<file path="config.mk">
export PLATFORM = asap7
export DESIGN_NAME = corner_axis_packer
export DESIGN_NICKNAME = d
export VERILOG_FILES = /design/src/rtl/corner_pkg.sv /design/src/rtl/corner_fifo.sv /design/src/rtl/corner_axis_packer.sv
export SDC_FILE = /design/constraint.sdc
export NUM_CORES = 1
export LEC_CHECK = 0
export BUFFER_PORTS_ARGS = -buffer_cell BUFx2_ASAP7_75t_R
export CAP_MARGIN = 20
export CORE_MARGIN = 1.5
export CORE_UTILIZATION = 60
export CORNER = TC
export DETAILED_ROUTE_END_ITERATION = 10
export PLACE_DENSITY = 0.79
export SLEW_MARGIN = 5
export SYNTH_ARGS = -nofsm -noshare
export SYNTH_HDL_FRONTEND = slang
export SYNTH_SLANG_ARGS = --single-unit
</file>
<file path="constraint.sdc">
# times in ps, capacitances in fF
create_clock -name clk -period 570 [get_ports clk]
set_input_delay 28.5 -clock clk [delete_from_list [all_inputs] [get_ports clk]]
set_output_delay 28.5 -clock clk [all_outputs]
set_load 5 [all_outputs]
</file>
<file path="src/rtl/corner_pkg.sv">
// corner_pkg: shared word formats, tags and FSM states for the corner AXI-Stream packer.
package corner_pkg;
  localparam logic [3:0] TAG_CORNER  = 4'hC;
  localparam logic [3:0] TAG_TRAILER = 4'hF;
  localparam int DATA_W = 32;
  localparam int WORD_W = DATA_W + 1;
  typedef enum logic {S_RUN, S_PEND} state_t;
  function automatic logic [DATA_W-1:0] pack_corner(input logic [9:0] x, input logic [9:0] y);
    return {TAG_CORNER, 8'h00, y, x};
  endfunction
  function automatic logic [DATA_W-1:0] pack_trailer(input logic drop, input logic [19:0] cnt);
    return {TAG_TRAILER, drop, 7'h00, cnt};
  endfunction
endpackage

</file>
<file path="src/rtl/corner_fifo.sv">
// corner_fifo: synchronous first-word-fall-through FIFO with occupancy output.
module corner_fifo #(
  parameter int DEPTH = 64,
  parameter int WIDTH = 33,
  parameter int LW    = $clog2(DEPTH) + 1
) (
  input  logic             clk,
  input  logic             rst,
  input  logic             wr_en,
  input  logic [WIDTH-1:0] din,
  output logic             full,
  input  logic             rd_en,
  output logic [WIDTH-1:0] dout,
  output logic             empty,
  output logic [LW-1:0]    level
);
  localparam int AW = $clog2(DEPTH);
  logic [WIDTH-1:0] mem [DEPTH];
  logic [AW-1:0] wp_q, rp_q;
  logic [LW-1:0] level_q;
  logic wr, rd;
  assign wr    = wr_en & !full;
  assign rd    = rd_en & !empty;
  assign full  = level_q == LW'(DEPTH);
  assign empty = level_q == '0;
  assign level = level_q;
  assign dout  = mem[rp_q];
  always_ff @(posedge clk)
    if (wr) mem[wp_q] <= din;
  always_ff @(posedge clk or negedge rst)
    if (!rst) begin
      wp_q    <= '0;
      rp_q    <= '0;
      level_q <= '0;
    end else begin
      wp_q    <= wp_q + AW'(wr);
      rp_q    <= rp_q + AW'(rd);
      level_q <= level_q + LW'(wr) - LW'(rd);
    end
endmodule

</file>
<file path="src/rtl/corner_axis_packer.sv">
// corner_axis_packer: packs NMS corners into 32-bit AXI-Stream words and appends a
// per-frame trailer carrying the corner count, buffered through a FIFO.
module corner_axis_packer
  import corner_pkg::*;
#(
  parameter int FIFO_DEPTH = 64,
  parameter int COORD_W    = 10,
  parameter int CNT_W      = 20,
  parameter int LW         = $clog2(FIFO_DEPTH) + 1
) (
  input  logic               clk,
  input  logic               rst,
  input  logic               ce,
  input  logic               iscorner,
  input  logic [COORD_W-1:0] x_coord,
  input  logic [COORD_W-1:0] y_coord,
  input  logic               frame_eof,
  output logic [31:0]        m_axis_tdata,
  output logic [3:0]         m_axis_tkeep,
  output logic               m_axis_tlast,
  output logic               m_axis_tvalid,
  input  logic               m_axis_tready,
  output logic [LW-1:0]      fifo_level,
  output logic               overflow
);
  state_t st_q, st_d;
  logic [WORD_W-1:0] pend_q, pend_d, din, dout, trl;
  logic [CNT_W-1:0] cnt_q, cnt_d, cnt_inc;
  logic drop_q, drop_d, ovf_q, ovf_d;
  logic [DATA_W-1:0] tdata_q, tdata_d;
  logic tlast_q, tlast_d, tvalid_q, tvalid_d;
  logic corner_in, eof_in, wr_corner, drop, wr_trl, to_pend, wr_pend, eof_gen;
  logic wr_en, rd_en, full, empty;
  assign corner_in = ce & iscorner;
  assign eof_in    = ce & frame_eof;
  always_comb begin
    wr_corner = st_q == S_RUN && corner_in && fifo_level < LW'(FIFO_DEPTH - 1);
    drop      = corner_in & !wr_corner;
    cnt_inc   = (wr_corner && cnt_q != '1) ? cnt_q + 1'b1 : cnt_q;
    trl       = {1'b1, pack_trailer(drop_q | drop, 20'(cnt_inc))};
    wr_trl    = st_q == S_RUN && eof_in && !corner_in && !full;
    // A same-cycle corner occupies the write port, so its trailer waits one cycle in pend.
    to_pend   = st_q == S_RUN && eof_in && (corner_in || full);
    wr_pend   = st_q == S_PEND && !full;
    eof_gen   = wr_trl | to_pend;
    wr_en     = wr_corner | wr_trl | wr_pend;
    din       = wr_pend ? pend_q : wr_trl ? trl : {1'b0, pack_corner(10'(x_coord), 10'(y_coord))};
    pend_d    = to_pend ? trl : pend_q;
    st_d      = to_pend ? S_PEND : wr_pend ? S_RUN : st_q;
    cnt_d     = eof_gen ? '0 : cnt_inc;
    drop_d    = eof_gen ? 1'b0 : drop_q | drop;
    ovf_d     = ovf_q | drop;
    rd_en     = (!tvalid_q || m_axis_tready) && !empty;
    tvalid_d  = rd_en | (tvalid_q & !m_axis_tready);
    tdata_d   = rd_en ? dout[DATA_W-1:0] : tdata_q;
    tlast_d   = rd_en ? dout[DATA_W] : tlast_q;
  end
  corner_fifo #(.DEPTH(FIFO_DEPTH), .WIDTH(WORD_W), .LW(LW)) u_fifo (
    .clk(clk), .rst(rst), .wr_en(wr_en), .din(din), .full(full),
    .rd_en(rd_en), .dout(dout), .empty(empty), .level(fifo_level)
  );
  always_ff @(posedge clk or negedge rst)
    if (!rst) begin
      st_q     <= S_RUN;
      pend_q   <= '0;
      cnt_q    <= '0;
      drop_q   <= 1'b0;
      ovf_q    <= 1'b0;
      tvalid_q <= 1'b0;
      tdata_q  <= '0;
      tlast_q  <= 1'b0;
    end else begin
      st_q     <= st_d;
      pend_q   <= pend_d;
      cnt_q    <= cnt_d;
      drop_q   <= drop_d;
      ovf_q    <= ovf_d;
      tvalid_q <= tvalid_d;
      tdata_q  <= tdata_d;
      tlast_q  <= tlast_d;
    end
  assign m_axis_tdata  = tdata_q;
  assign m_axis_tkeep  = 4'hF;
  assign m_axis_tlast  = tlast_q;
  assign m_axis_tvalid = tvalid_q;
  assign overflow      = ovf_q;
endmodule

</file>
**Word-level counts from Yosys, hierarchy flattened**

Memory sizes are Yosys's and may differ from the RTL's. A register that Yosys moved wholly into a read port is not among the register bits.
Cells that the tools add are included.

- $add $sub $neg: 5
- Magnitude comparators: 1
- Equality and inequality tests: 2
- Mux-type cells: 9
- Bitwise operators: 13
- Reduce and logical (&&, ||, !) cells: 20

Operators by type and width:

| kind | number |
|---|---|
| two-way mux 33 bit | 2 |
| two-way mux 20 bit | 2 |
| adder 20 x 1 -> 20 bit, second input constant | 1 |
| != test 20 bit, second input constant | 1 |
| adder 6 x 1 -> 6 bit | 2 |
| logical AND 1 bit | 9 |
| adder 7 x 1 -> 7 bit | 1 |
| == test 7 bit, second input constant | 1 |
| logical NOT 1 bit | 7 |
| logical NOT 7 bit | 1 |
| less-than comparator 7 x 6 -> 1 bit, second input constant | 1 |
| subtractor 7 x 1 -> 7 bit | 1 |
| bitwise AND 1 bit | 6 |
| OR 1 bit | 6 |
| two-way mux 1 bit | 5 |
| logical OR 1 bit | 2 |
| nonzero test 2 bit | 1 |
| NOT 1 bit | 1 |

- Bits in registers: 65
- Memory bits (writable): 2112
- Word-level logic and storage cells: 60
- Memories kept: 1

Memories:

| memory | depth | bits a word | rd ports | clocked after Yosys merged registers in | write ports | line | source |
|---|---|---|---|---|---|---|---|
| u_fifo.mem | 64 | 33 | 1 | 1 | 1 | corner_fifo.sv:18 | `logic [WIDTH-1:0] mem [DEPTH];` |

**Logic depth before layout (Yosys ltp)**

Gate-level depths: netlist (run 1).

- Depth after elaboration: 9
- Gate-level depth with buffers: 12
- Mapped depth without buffers: 9

**Cells and area by module**

A second synthesis (run 1) with hierarchy kept.

- Cell total of the unflattened synthesis: 11917
- Area total of the unflattened synthesis: 1523.289 µm²

By module, submodules not included:

| module | instances | cells each | area each (µm²) |
|---|---|---|---|
| corner_fifo | 1 | 11483 | 1460.552 |
| corner_axis_packer | 1 | 434 | 62.738 |

**Worst setup path after synthesis (run 1)**

OpenSTA, ideal clock, no wires.

- Kind: register to register
- Start: register u_fifo.level_q[2] (netlist: u_fifo.level[2])
- End: register u_fifo.level_q[4] (netlist: u_fifo.level[4])
- Setup time: 19.0 ps
- Data arrival time: 396.9 ps
- Data required time: 551.0 ps
- Path slack: 154.1 ps
- Stages on the path, launching flop included: 13
- Cells stage by stage: DFFASRHQNx1 BUFx6f OR5x1 OAI21x1 AO32x1 BUFx6f BUFx2 NOR2x1 FAx1 AND4x1 INVx1 OA21x2 XNOR2x2

- Cells in the longest elaborated chain, start to end: 8
- Elaborated cells between the ends (all ways): 15

Ends and longest elaborated chain:

| element | line | source |
|---|---|---|
| start, declared | corner_fifo.sv:20 | `logic [LW-1:0] level_q;` |
| start signal, assigned | corner_fifo.sv:38 | `level_q <= level_q + LW'(wr) - LW'(rd);` |
| branches (longest 7 deep; another with less-than comparator 7 x 6 -> 1 bit) | - |  |
| subtractor 7 x 1 -> 7 bit * | corner_fifo.sv:38 |  |

Every way passes the cells marked *.
A chain may end at the register's enable or synchronous reset.

==> results.ini, run 1 <==
[cts]
htreeDepth=3
postCtsSetupRepairBufs=0
cts_made_buffers=82
clkTransAtPathRegs_ps=24
ctsResizeCount=0
cts_hold_buf=35
cts_sinks=1560
clk_path_buf_depth=3
cts_tree=built
root_buffer=BUFx8
insertion_delay_ps=115

[worst_setup_path]
critical_path.cell_chain=BUFx24, BUFx24, BUFx24, OR2x2, OAI21x1, AO221x1, OA221x2, AO31x2, OA211x2
crit_path_end_kind=flip-flop
cp_slowest_stage_delay_ps=103
crit_fanout=124
critPathLaunchType=flip-flop
critPathRequiredTime_ps=659
cpMaxStageDelayCell=DFFASRHQNx1
arrival_ps=677
criticalPathCategory=flip-flop to flip-flop
worst_path_most_repeated_cell=BUFx24

[timing]
clock_skew_ps=14.0
fin_crit_ps=589
worst_pin_slew_ps=257
rsz0062_at_grt=no
final.period_utilization_pct=103
relSlewSlack_pct=19.6
finalWorstSetupSlack_ps=-18.7
slew_violations=0
finalHoldViolCount=0
max_freq_mhz=1700
setup_violations=3

[drt]
drc=0
ant_nets=0
vias=71700
firstDrtPassIters=6
wirelength_um=23800
drt_iter0_drc=1658
vias_per_cell=8.58
dr_wl_m3_um=11700
m2Wirelength_um=8600
routedWlPerCell_um=2.85
route.m4.wl_um=3020

[worst_hold_path]
min_path_type=input pin to flip-flop

[cells_and_area]
nets=7923
area_delta_synth_final_pct=1.58
insertedDiodeCount=0
final_common_cell=NAND2x1
drive_above_1_share_pct=38.3
final_area_mm2=0.00110
layout_common_cells=NAND2x1, OA21x2, DFFHQNx1

[synthesis]
mappedNetlistArea_mm2=0.00109
ys_warn_count=1
yosysSeqAreaShare_pct=42.6
synthesis.area_per_instance_um2=0.132
syn_inst=8238
ys.flop_type=DFFHQNx1
async_flop_share_pct=5.64
synth_cell_type_count=46
synth_seq_cells=1560

[global_routing]
gr-total-overflow=0
grt_pass1_wl_um=35500
grt_max_degree=201
grt_pass1_vias=62200
grt_usage_pct=13.4

[floorplanning]
fp-row-count=157
dieWidth_um=45.6
die_y_um=45.6
pin_count=72
start_util_pct=60.3
core_area_mm2=0.00180
fp.dieArea_mm2=0.00208

[placed_design]
io_buffers=60
gp_congestion=0.572
post-place-ws_ps=86.1
place_hpwl_um=14000
place_area_mm2=0.00107

[power_and_ir_drop]
power_uw=16500
power.leakage_uw=0.965
power_density_mw_per_mm2=14900
ir_worst_vdd_mv=10.5

[status]
violations=negative setup slack
status=complete, but fails checks

[job]
drv_cap=0

## worst max-delay path: cells and delay by family, from the launching register on
family | cells | cell delay (ps)
AND/OR/NAND/NOR | 1 | 59
flip-flops | 1 | 103
AO/OA/AOI/OAI | 5 | 140
buffers and inverters | 3 | 148
## cell usage after synthesis (11+ instances only)
master	count	area [um2]
INVx1	555	24.3
OA221x2	43	10.0
AOI21x1	13	1.52
BUFx4f	39	4.55
AOI211x1	23	4.02
OA22x2	11	1.60
DFFHQNx1	1472	429
AND3x1	20	1.75
AND2x2	84	7.35
AO31x2	15	3.50
OR4x1	37	3.78
DFFASRHQNx1	88	33.4
OR3x1	174	15.2
OA21x2	1618	165
BUFx6f	36	5.25
BUFx3	157	13.7
OAI21x1	228	26.6
AO22x1	16	2.10
NAND2x1	1967	172
OA211x2	520	60.7
NOR2x1	15	1.31
OR2x2	248	21.7
BUFx2	582	42.4
AO21x1	81	7.09
XNOR2x2	24	3.85
AO221x1	111	16.2
## power breakdown
group | leakage [uW] | internal [uW] | switching, uW
Combinational | 0.564 | 3930 | 3340
Sequential | 0.347 | 5760 | 1070
Clock | 0.0536 | 1250 | 1130
Total | 0.965 | 10900 | 5530
## final timing paths
path / start / end / depth (start not counted) / slack (ps)
max: u_fifo.rp_q[0] / m_axis_tdata[16] / 9 / -19
min: x_coord[8] / u_fifo.mem[27][8] / 4 / 12
max reg2reg: u_fifo.rp_q[0] / m_axis_tdata[16] / 9 / -19
min reg2reg: pend_q[19] / pend_q[19] / 1 / 58
max in group asynchronous: rst / u_fifo.rp_q[0] / 6 / 464
min in group asynchronous: rst / u_fifo.wp_q[0] / 7 / 21
## layout make-up
class	count	area (um2)
Clock inverter	16	1.21
Tie cell	99	4.33
Sequential cell	1560	463
Multi-Input combinational cell	5307	534
Clock buffer	134	34.0
Tap cell	393	11.5
Timing Repair Buffer	291	31.7
Inverter	555	24.5
Fill cell	8750	698
## sequential cells by signal, indices dropped and copies added, names as in the netlist
signal	count
cnt_q	20
drop_q	1
m_axis_tdata	23
m_axis_tvalid	1
overflow	1
pend_q	22
st_q	1
u_fifo.level	7
u_fifo.mem	1472
u_fifo.rp_q	6
u_fifo.wp_q	6
## metal layers
metal	track usage (%)	vias to the layer above	share of wire, %
M7	0	-	0
M4	3.04	270	13
M6	0	0	0
M5	1.73	2	1.9
M3	27.8	4568	49
M1	-	26600	-
M2	32.6	40300	36
## per-stage QoR
step | utilization (%) | hold slack, ps | instances | setup TNS (ps)
floorplan | - | 7.34 | 8335 | 0
global placement | 59.1 | 47.6 | 8167 | 0
detailed placement | 59.1 | 48.2 | 8168 | 0
CTS | 61.2 | 0.778 | 8353 | 0
global route | 61.3 | 1.01 | 8355 | 0
finish | 61.3 | 11.8 | 8355 | -33.8
## logic make-up (layout without fill, tap and decap cells)
| kind of cell | after synthesis | in the layout | synth area share (%) |
|---|---|---|---|
| and+or+nand+nor | 2578 | 2578 | 20.9 |
| other | 2 | 99 | 0.00805 |
| DFF | 1560 | 1560 | 42.6 |
| AOI/OAI and AO/OA | 2698 | 2698 | 27.7 |
| adders and majority gates | 1 | 1 | 0.0188 |
| xor gates and xnor gates | 30 | 30 | 0.447 |
| buffers and inverters | 1369 | 996 | 8.30 |
(Power assumes the default switching activity.)
==> run 2, diff against run 1 <==
--- a/config.mk
+++ b/config.mk
@@ -10,6 +10,7 @@
 export CORE_MARGIN = 1.5
 export CORE_UTILIZATION = 60
 export CORNER = TC
+export CTS_BUF_LIST = BUFx4_ASAP7_75t_R BUFx8_ASAP7_75t_R
 export DETAILED_ROUTE_END_ITERATION = 10
 export PLACE_DENSITY = 0.79
 export SLEW_MARGIN = 5
==> run 2 against run 1 <==
Effect of this change: the run now ends clean; via count grew 1.0%; sequential share of layout area down 0.45 points; sequential power about the same; routed wire length increased by 0.64%; non-clock buffer count rose by 1; critical path depth decreased by 1; register-to-register slack improved by 45 ps; combinational power about the same; clock power grew 14%; total power rose by 1.9%; cell count up 1.9%; critical endpoint is now m_axis_tdata[12]; largest cell class unchanged.
==> results.ini, run 2 (synthesis gave the netlist of run 1 again) <==
[timing]
final.period_utilization_pct=95.3  ; -7.9 points
worst_pin_slew_ps=285  ; +27.6 ps
finalHoldViolCount=0  ; unchanged
holdWs_ps=9.94  ; -1.86 ps
fin_setup_tns_ps=0  ; +33.8 ps
relSlewSlack_pct=11.0  ; -8.6 points
slew_violations=0  ; unchanged
rsz0062_at_grt=no
fin_crit_ps=543  ; -45.3 ps
setup_violations=0  ; -3
max_freq_mhz=1840  ; +8.3%
clock_skew_ps=10.3  ; -3.75 ps

[cells_and_area]
fin_util_pct=61.9  ; +0.66 points
final_common_cell=NAND2x1
area_delta_synth_final_pct=2.68
multiInputGateArea_um2=534  ; unchanged
n_fill_cell=8778  ; +0.32%
seq_area_um2=463  ; unchanged
insertedDiodeCount=0  ; unchanged
layout_common_cells=NAND2x1, OA21x2, DFFHQNx1
drive_above_1_share_pct=39.5  ; +1.2 points
nets=8021  ; +1.2%
largest-register=u_fifo.mem
largest_reg_flops=1472  ; unchanged

[drt]
drt_iter0_drc=1710  ; +3.1%
drc=0  ; unchanged
firstDrtPassIters=4  ; -2
vias=72400  ; +1.0%
ant_nets=0  ; unchanged
routedWlPerCell_um=2.81  ; -1.2%
wirelength_um=23900  ; +0.64%
vias_per_cell=8.51  ; -0.85%

[cts]
cts_made_buffers=179  ; +120%
cts_sinks=1560  ; unchanged
ctsResizeCount=0  ; unchanged
insertion_delay_ps=114  ; -2 ps
htreeDepth=4  ; +1
clkTransAtPathRegs_ps=16  ; -8 ps
cts_tree=built
clk_path_buf_depth=3  ; unchanged
root_buffer=BUFx8

[global_routing]
gr-total-overflow=0  ; unchanged
grt_usage_pct=13.6  ; +0.15 points
grt_max_degree=201  ; unchanged
grt_pass1_wl_um=35800  ; +0.87%
grt_pass1_vias=63100  ; +1.5%

[floorplanning]
start_util_pct=60.3  ; unchanged
pin_count=72  ; unchanged
dieWidth_um=45.6  ; unchanged
fp-row-count=157  ; unchanged
core_area_mm2=0.00180  ; unchanged
die_y_um=45.6  ; unchanged
fp.dieArea_mm2=0.00208  ; unchanged

[placed_design]
gp_congestion=0.572  ; unchanged
io_buffers=60  ; unchanged
place_hpwl_um=14000  ; unchanged

[worst_setup_path]
regToRegSetupSlack_ps=27  ; +45 ps
crit_path_end_kind=flip-flop
crit_fanout=127  ; +2.4%
cp_slowest_stage_delay_ps=104  ; about the same
arrival_ps=645  ; -32 ps
worst_path_most_repeated_cell=BUFx24
critical_path.cell_chain=BUFx24, BUFx24, BUFx24, OA211x2, OA21x2, OA221x2, OR3x1, OA211x2
critPathLaunchType=flip-flop
cpMaxStageDelayCell=DFFASRHQNx1
critPathRequiredTime_ps=672  ; +13 ps
criticalPathCategory=flip-flop to flip-flop

[power_and_ir_drop]
seqPwrFrac_pct=40.8  ; -0.7 points
switching_share_pct=33.0  ; -0.61 points
p_clk_share_pct=16.0  ; +1.6 points
comb_power_share_pct=43.2  ; -0.9 points
power.switching_uw=5540  ; about the same
ir_worst_vdd_mv=10.6  ; +0.94%
power_density_mw_per_mm2=15000  ; +0.84%
power.leakage_uw=0.974  ; +0.94%
internal-power_uw=11300  ; +2.9%

[status]
status=complete, no violations

[job]
drv_cap=0  ; unchanged

[worst_hold_path]
min_path_type=input pin to async pin

-- run 2: cell count changes in the layout (fill, tap and decap cells not counted), moves of 9 or more --
cell | before | now
BUFx16f | 80 | 0
BUFx2 | 110 | 96
BUFx4 | 0 | 57
BUFx4f | 16 | 0
BUFx8 | 11 | 232
INVx2 | 2 | 11
-- run 2: path summary, 6_finish.rpt --
check                               start           endpoint  cells past startpoint
setup / recovery           u_fifo.rp_q[0]   m_axis_tdata[12]                      8
hold / removal                        rst     u_fifo.wp_q[0]                      6
setup reg to reg           u_fifo.rp_q[0]   m_axis_tdata[12]                      8
hold reg to reg                pend_q[19]         pend_q[19]                      1
max in group asynchronous             rst          pend_q[2]                      5
min in group clk               x_coord[8]  u_fifo.mem[27][8]                      4
-- run 2: metal layers --
metal	share of wire (%)	global-route usage, %	vias up	routed length, um
M7	0	0	-	0
M5	2.2	2.37	2	534
M4	13	3.39	357	3170
M3	48	27.6	4749	11600
M1	-	-	26800	-
M2	36	32.8	40500	8610
M6	0.092	0	0	22
-- run 2: cell type report --
type                       instances  share of cell area (%)
sequential                      1560                    41.5
clock inverter                    17                  0.0954
tie                               99                   0.388
inverter                         555                    2.19
clock buffer                     289                    4.16
tap                              393                    1.03
timing repair buffer             292                    2.82
multi-input combinational       5307                    47.9
-- run 2: worst max-delay path, delay by kind of cell (launching register included) --
family	cells	cell delay (ps)
buf+inv	3	149
flops	1	104
compound gates	4	168
simple gates	1	35
-- run 2: what timing repair did --
action	in CTS	in global routing
hold buffers	37	0
hold endpoints to repair	143	0
setup buffers	0	0
-- run 2: power by group through the flow --
stage	sequential (uW)	combinational, uW	clock [uW]
floorplan	6830	6400	0
global placement	6930	7100	0
CTS	6840	7200	2690
global route	6920	7550	2800
detailed placement	6950	7160	0
finish	6850	7250	2690
-- run 2: per-stage QoR --
stage / setup slack, ps / instances / power [uW] / area, um2
3_5_place_dp: 86.1 / 8168 / 14100 / 1070
5_1_grt: 32.4 / 8512 / 17300 / 1120
6_report: 26.5 / 8512 / 16800 / 1120
2_1_floorplan: 154 / 8335 / 13200 / 1090
3_3_place_gp: 71.2 / 8167 / 14000 / 1060
4_1_cts: 79.2 / 8511 / 16700 / 1120
==> run 3, diff against run 2 <==
--- a/config.mk
+++ b/config.mk
@@ -7,12 +7,14 @@
 export LEC_CHECK = 0
 export BUFFER_PORTS_ARGS = -buffer_cell BUFx2_ASAP7_75t_R
 export CAP_MARGIN = 20
+export CELL_PAD_IN_SITES_DETAIL_PLACEMENT = 0
+export CELL_PAD_IN_SITES_GLOBAL_PLACEMENT = 1
 export CORE_MARGIN = 1.5
-export CORE_UTILIZATION = 60
+export CORE_UTILIZATION = 53
 export CORNER = TC
 export CTS_BUF_LIST = BUFx4_ASAP7_75t_R BUFx8_ASAP7_75t_R
 export DETAILED_ROUTE_END_ITERATION = 10
-export PLACE_DENSITY = 0.79
+export PLACE_DENSITY_LB_ADDON = 0.1
 export SLEW_MARGIN = 5
 export SYNTH_ARGS = -nofsm -noshare
 export SYNTH_HDL_FRONTEND = slang
==> run 3 against run 2 <==
Effect of this change: the flow now finishes with violations (max-slew violations); flip-flop and latch count did not move; clock-buffer cell count increased by 31; sequential power barely moved; via count increased by 1.9%; clock skew is 0.053 ps higher; first-iteration DRC count shrank 23%; clock power rose by 6%; final area grew 0.84%; routed wire length is 15% higher; critical path depth is the same; critical path type unchanged; largest cell class unchanged.
==> results.ini, run 3 (synthesis gave the netlist of run 1 again) <==
[floorplanning]
core_area_mm2=0.00204  ; +13%
die_y_um=48.3  ; +6.0%
fp.dieArea_mm2=0.00233  ; +12%
dieWidth_um=48.3  ; +6.0%
start_util_pct=53.3  ; -7.1 points
fp-row-count=167  ; +6.4%
pin_count=72  ; unchanged

[global_routing]
grt_pass1_vias=62600  ; -0.84%
grt_max_degree=104  ; -48%
grt_pass1_wl_um=39600  ; +10%
gr-total-overflow=0  ; unchanged
grt_usage_pct=13.8  ; +0.27 points

[power_and_ir_drop]
power.leakage_uw=0.987  ; +1.4%
ir_worst_vdd_mv=5.37  ; -49%
power_density_mw_per_mm2=15200  ; +1.2%

[worst_setup_path]
cpMaxStageDelayCell=OA211x2
cp_slowest_stage_delay_ps=95  ; -9 ps
r2r_end=m_axis_tdata[0]
arrival_ps=638  ; -8 ps
r2r-start=u_fifo.rp_q[0]
critPathTopFamily=compound AO/OA/AOI/OAI gates
r2r_cells=8  ; unchanged
critPathRequiredTime_ps=677  ; +5 ps
regToRegSetupSlack_ps=39  ; +13 ps
worst_path_most_repeated_cell=OA211x2
critical_path.cell_chain=BUFx6f, BUFx10, BUFx24, OA211x2, OR3x1, AO21x1, OA211x2, OA222x2
crit_buf_inv=3  ; unchanged
criticalPathCategory=flip-flop to flip-flop
crit_fanout=62  ; -51%
crit_path_end_kind=flip-flop
critPathLaunchType=flip-flop

[timing]
setup_violations=0  ; unchanged
clock_skew_ps=10.3  ; +0.0533 ps
final.period_utilization_pct=93.1  ; -2.2 points
fin_crit_ps=531  ; -12.7 ps
fin_setup_tns_ps=0  ; unchanged
rsz0062_at_grt=no
finalHoldViolCount=0  ; unchanged
max_freq_mhz=1880  ; +2.4%
relSlewSlack_pct=-2.17  ; -13 points
worst_pin_slew_ps=327  ; +42.1 ps
slew_violations=18  ; +18
holdWs_ps=15.0  ; +5.09 ps

[cts]
cts_made_buffers=186  ; +3.9%
clk_path_buf_depth=3  ; unchanged
cts_sinks=1560  ; unchanged
htreeDepth=4  ; unchanged
clkTransAtPathRegs_ps=15  ; -2 ps
cts_tree=built
insertion_delay_ps=116  ; +2 ps
postCtsSetupRepairBufs=0  ; unchanged
cts_hold_buf=29  ; -22%
root_buffer=BUFx8

[cells_and_area]
nets=8078  ; +0.71%
final_common_cell=NAND2x1
layout_common_cells=NAND2x1, OA21x2, DFFHQNx1
largest_reg_flops=1472  ; unchanged
drive_above_1_share_pct=40.0  ; +0.58 points
stdcell_count=8616  ; +1.2%
largest-register=u_fifo.mem
area_delta_synth_final_pct=3.54
seq_area_um2=463  ; unchanged
insertedDiodeCount=0  ; unchanged
n_fill_cell=10500  ; +19%
multiInputGateArea_um2=534  ; unchanged
fin_util_pct=55.1  ; -6.8 points
final_area_mm2=0.00113  ; +0.84%

[drt]
vias=73800  ; +1.9%
routedWlPerCell_um=3.20  ; +14%
vias_per_cell=8.56  ; +0.65%
drt_iter0_drc=1323  ; -23%
drc=0  ; unchanged
ant_nets=0  ; unchanged
wirelength_um=27600  ; +15%
firstDrtPassIters=6  ; +2

[worst_hold_path]
min_to=u_fifo.mem[26][13]
min_path_cells=4
worstHoldStart=y_coord[3]
min_path_type=input pin to flip-flop

[placed_design]
io_buffers=60  ; unchanged
place_hpwl_um=16800  ; +20%
place_inst=8251  ; +1.0%
place_area_mm2=0.00107  ; +0.59%
gp_congestion=0.579  ; +1.3%

[status]
status=complete, but fails checks
violations=max-slew violations

[job]
drv_cap=0  ; unchanged

run 3: cell count changes in the layout (fill, tap and decap cells not counted), sizes merged:
cell,change
BUF,+81
INV,-2
run 3: final cells by class:
cell class / count / share of cell area, %
Inverter: 555 / 2.17
Timing Repair Buffer: 342 / 3.24
Sequential cell: 1560 / 41.1
Multi-Input combinational cell: 5307 / 47.5
Tap cell: 418 / 1.08
Tie cell: 99 / 0.385
Clock buffer: 320 / 4.44
Clock inverter: 15 / 0.0933
run 3: report_power, final:
part | switching, uW | internal, uW | total, uW
sequential | 1080 | 5780 | 6860
clock | 1170 | 1660 | 2840
combinational | 3480 | 3960 | 7440
run 3: how the worst max path moves through the flow:
| stage | cells after the start | end | start |
|---|---|---|---|
| 3_5_place_dp | 7 | u_fifo.mem[41][18] | u_fifo.level[2] |
| 2_1_floorplan | 12 | u_fifo.level[4] | u_fifo.level[2] |
| 4_1_cts | 7 | u_fifo.mem[37][18] | u_fifo.level[2] |
| 5_1_grt | 8 | m_axis_tdata[0] | u_fifo.rp_q[0] |
| 6_report | 8 | m_axis_tdata[0] | u_fifo.rp_q[0] |
| 3_3_place_gp | 7 | m_axis_tdata[19] | u_fifo.rp_q[2] |
run 3: tightest hold or removal path: cells and delay by family:
family	cells	cell delay [ps]
buffers and inverters	1	17
AO/OA/AOI/OAI	3	88
run 3: routing by layer:
metal | wire, um | track usage (%) | up-vias
M7 | 0 | 0 | -
M6 | 3 | 0 | 0
M5 | 379 | 1.58 | 2
M4 | 2980 | 4.03 | 354
M3 | 13300 | 28.1 | 4038
M2 | 10900 | 33.6 | 42400
M1 | - | - | 27000
run 3: per-stage QoR:
stage / total power (uW) / worst slack [ps]
CTS: 17100 / 110
finish: 17100 / 39.2
global placement: 14300 / 113
floorplan: 13200 / 154
detailed placement: 14300 / 113
global route: 17600 / 51.6
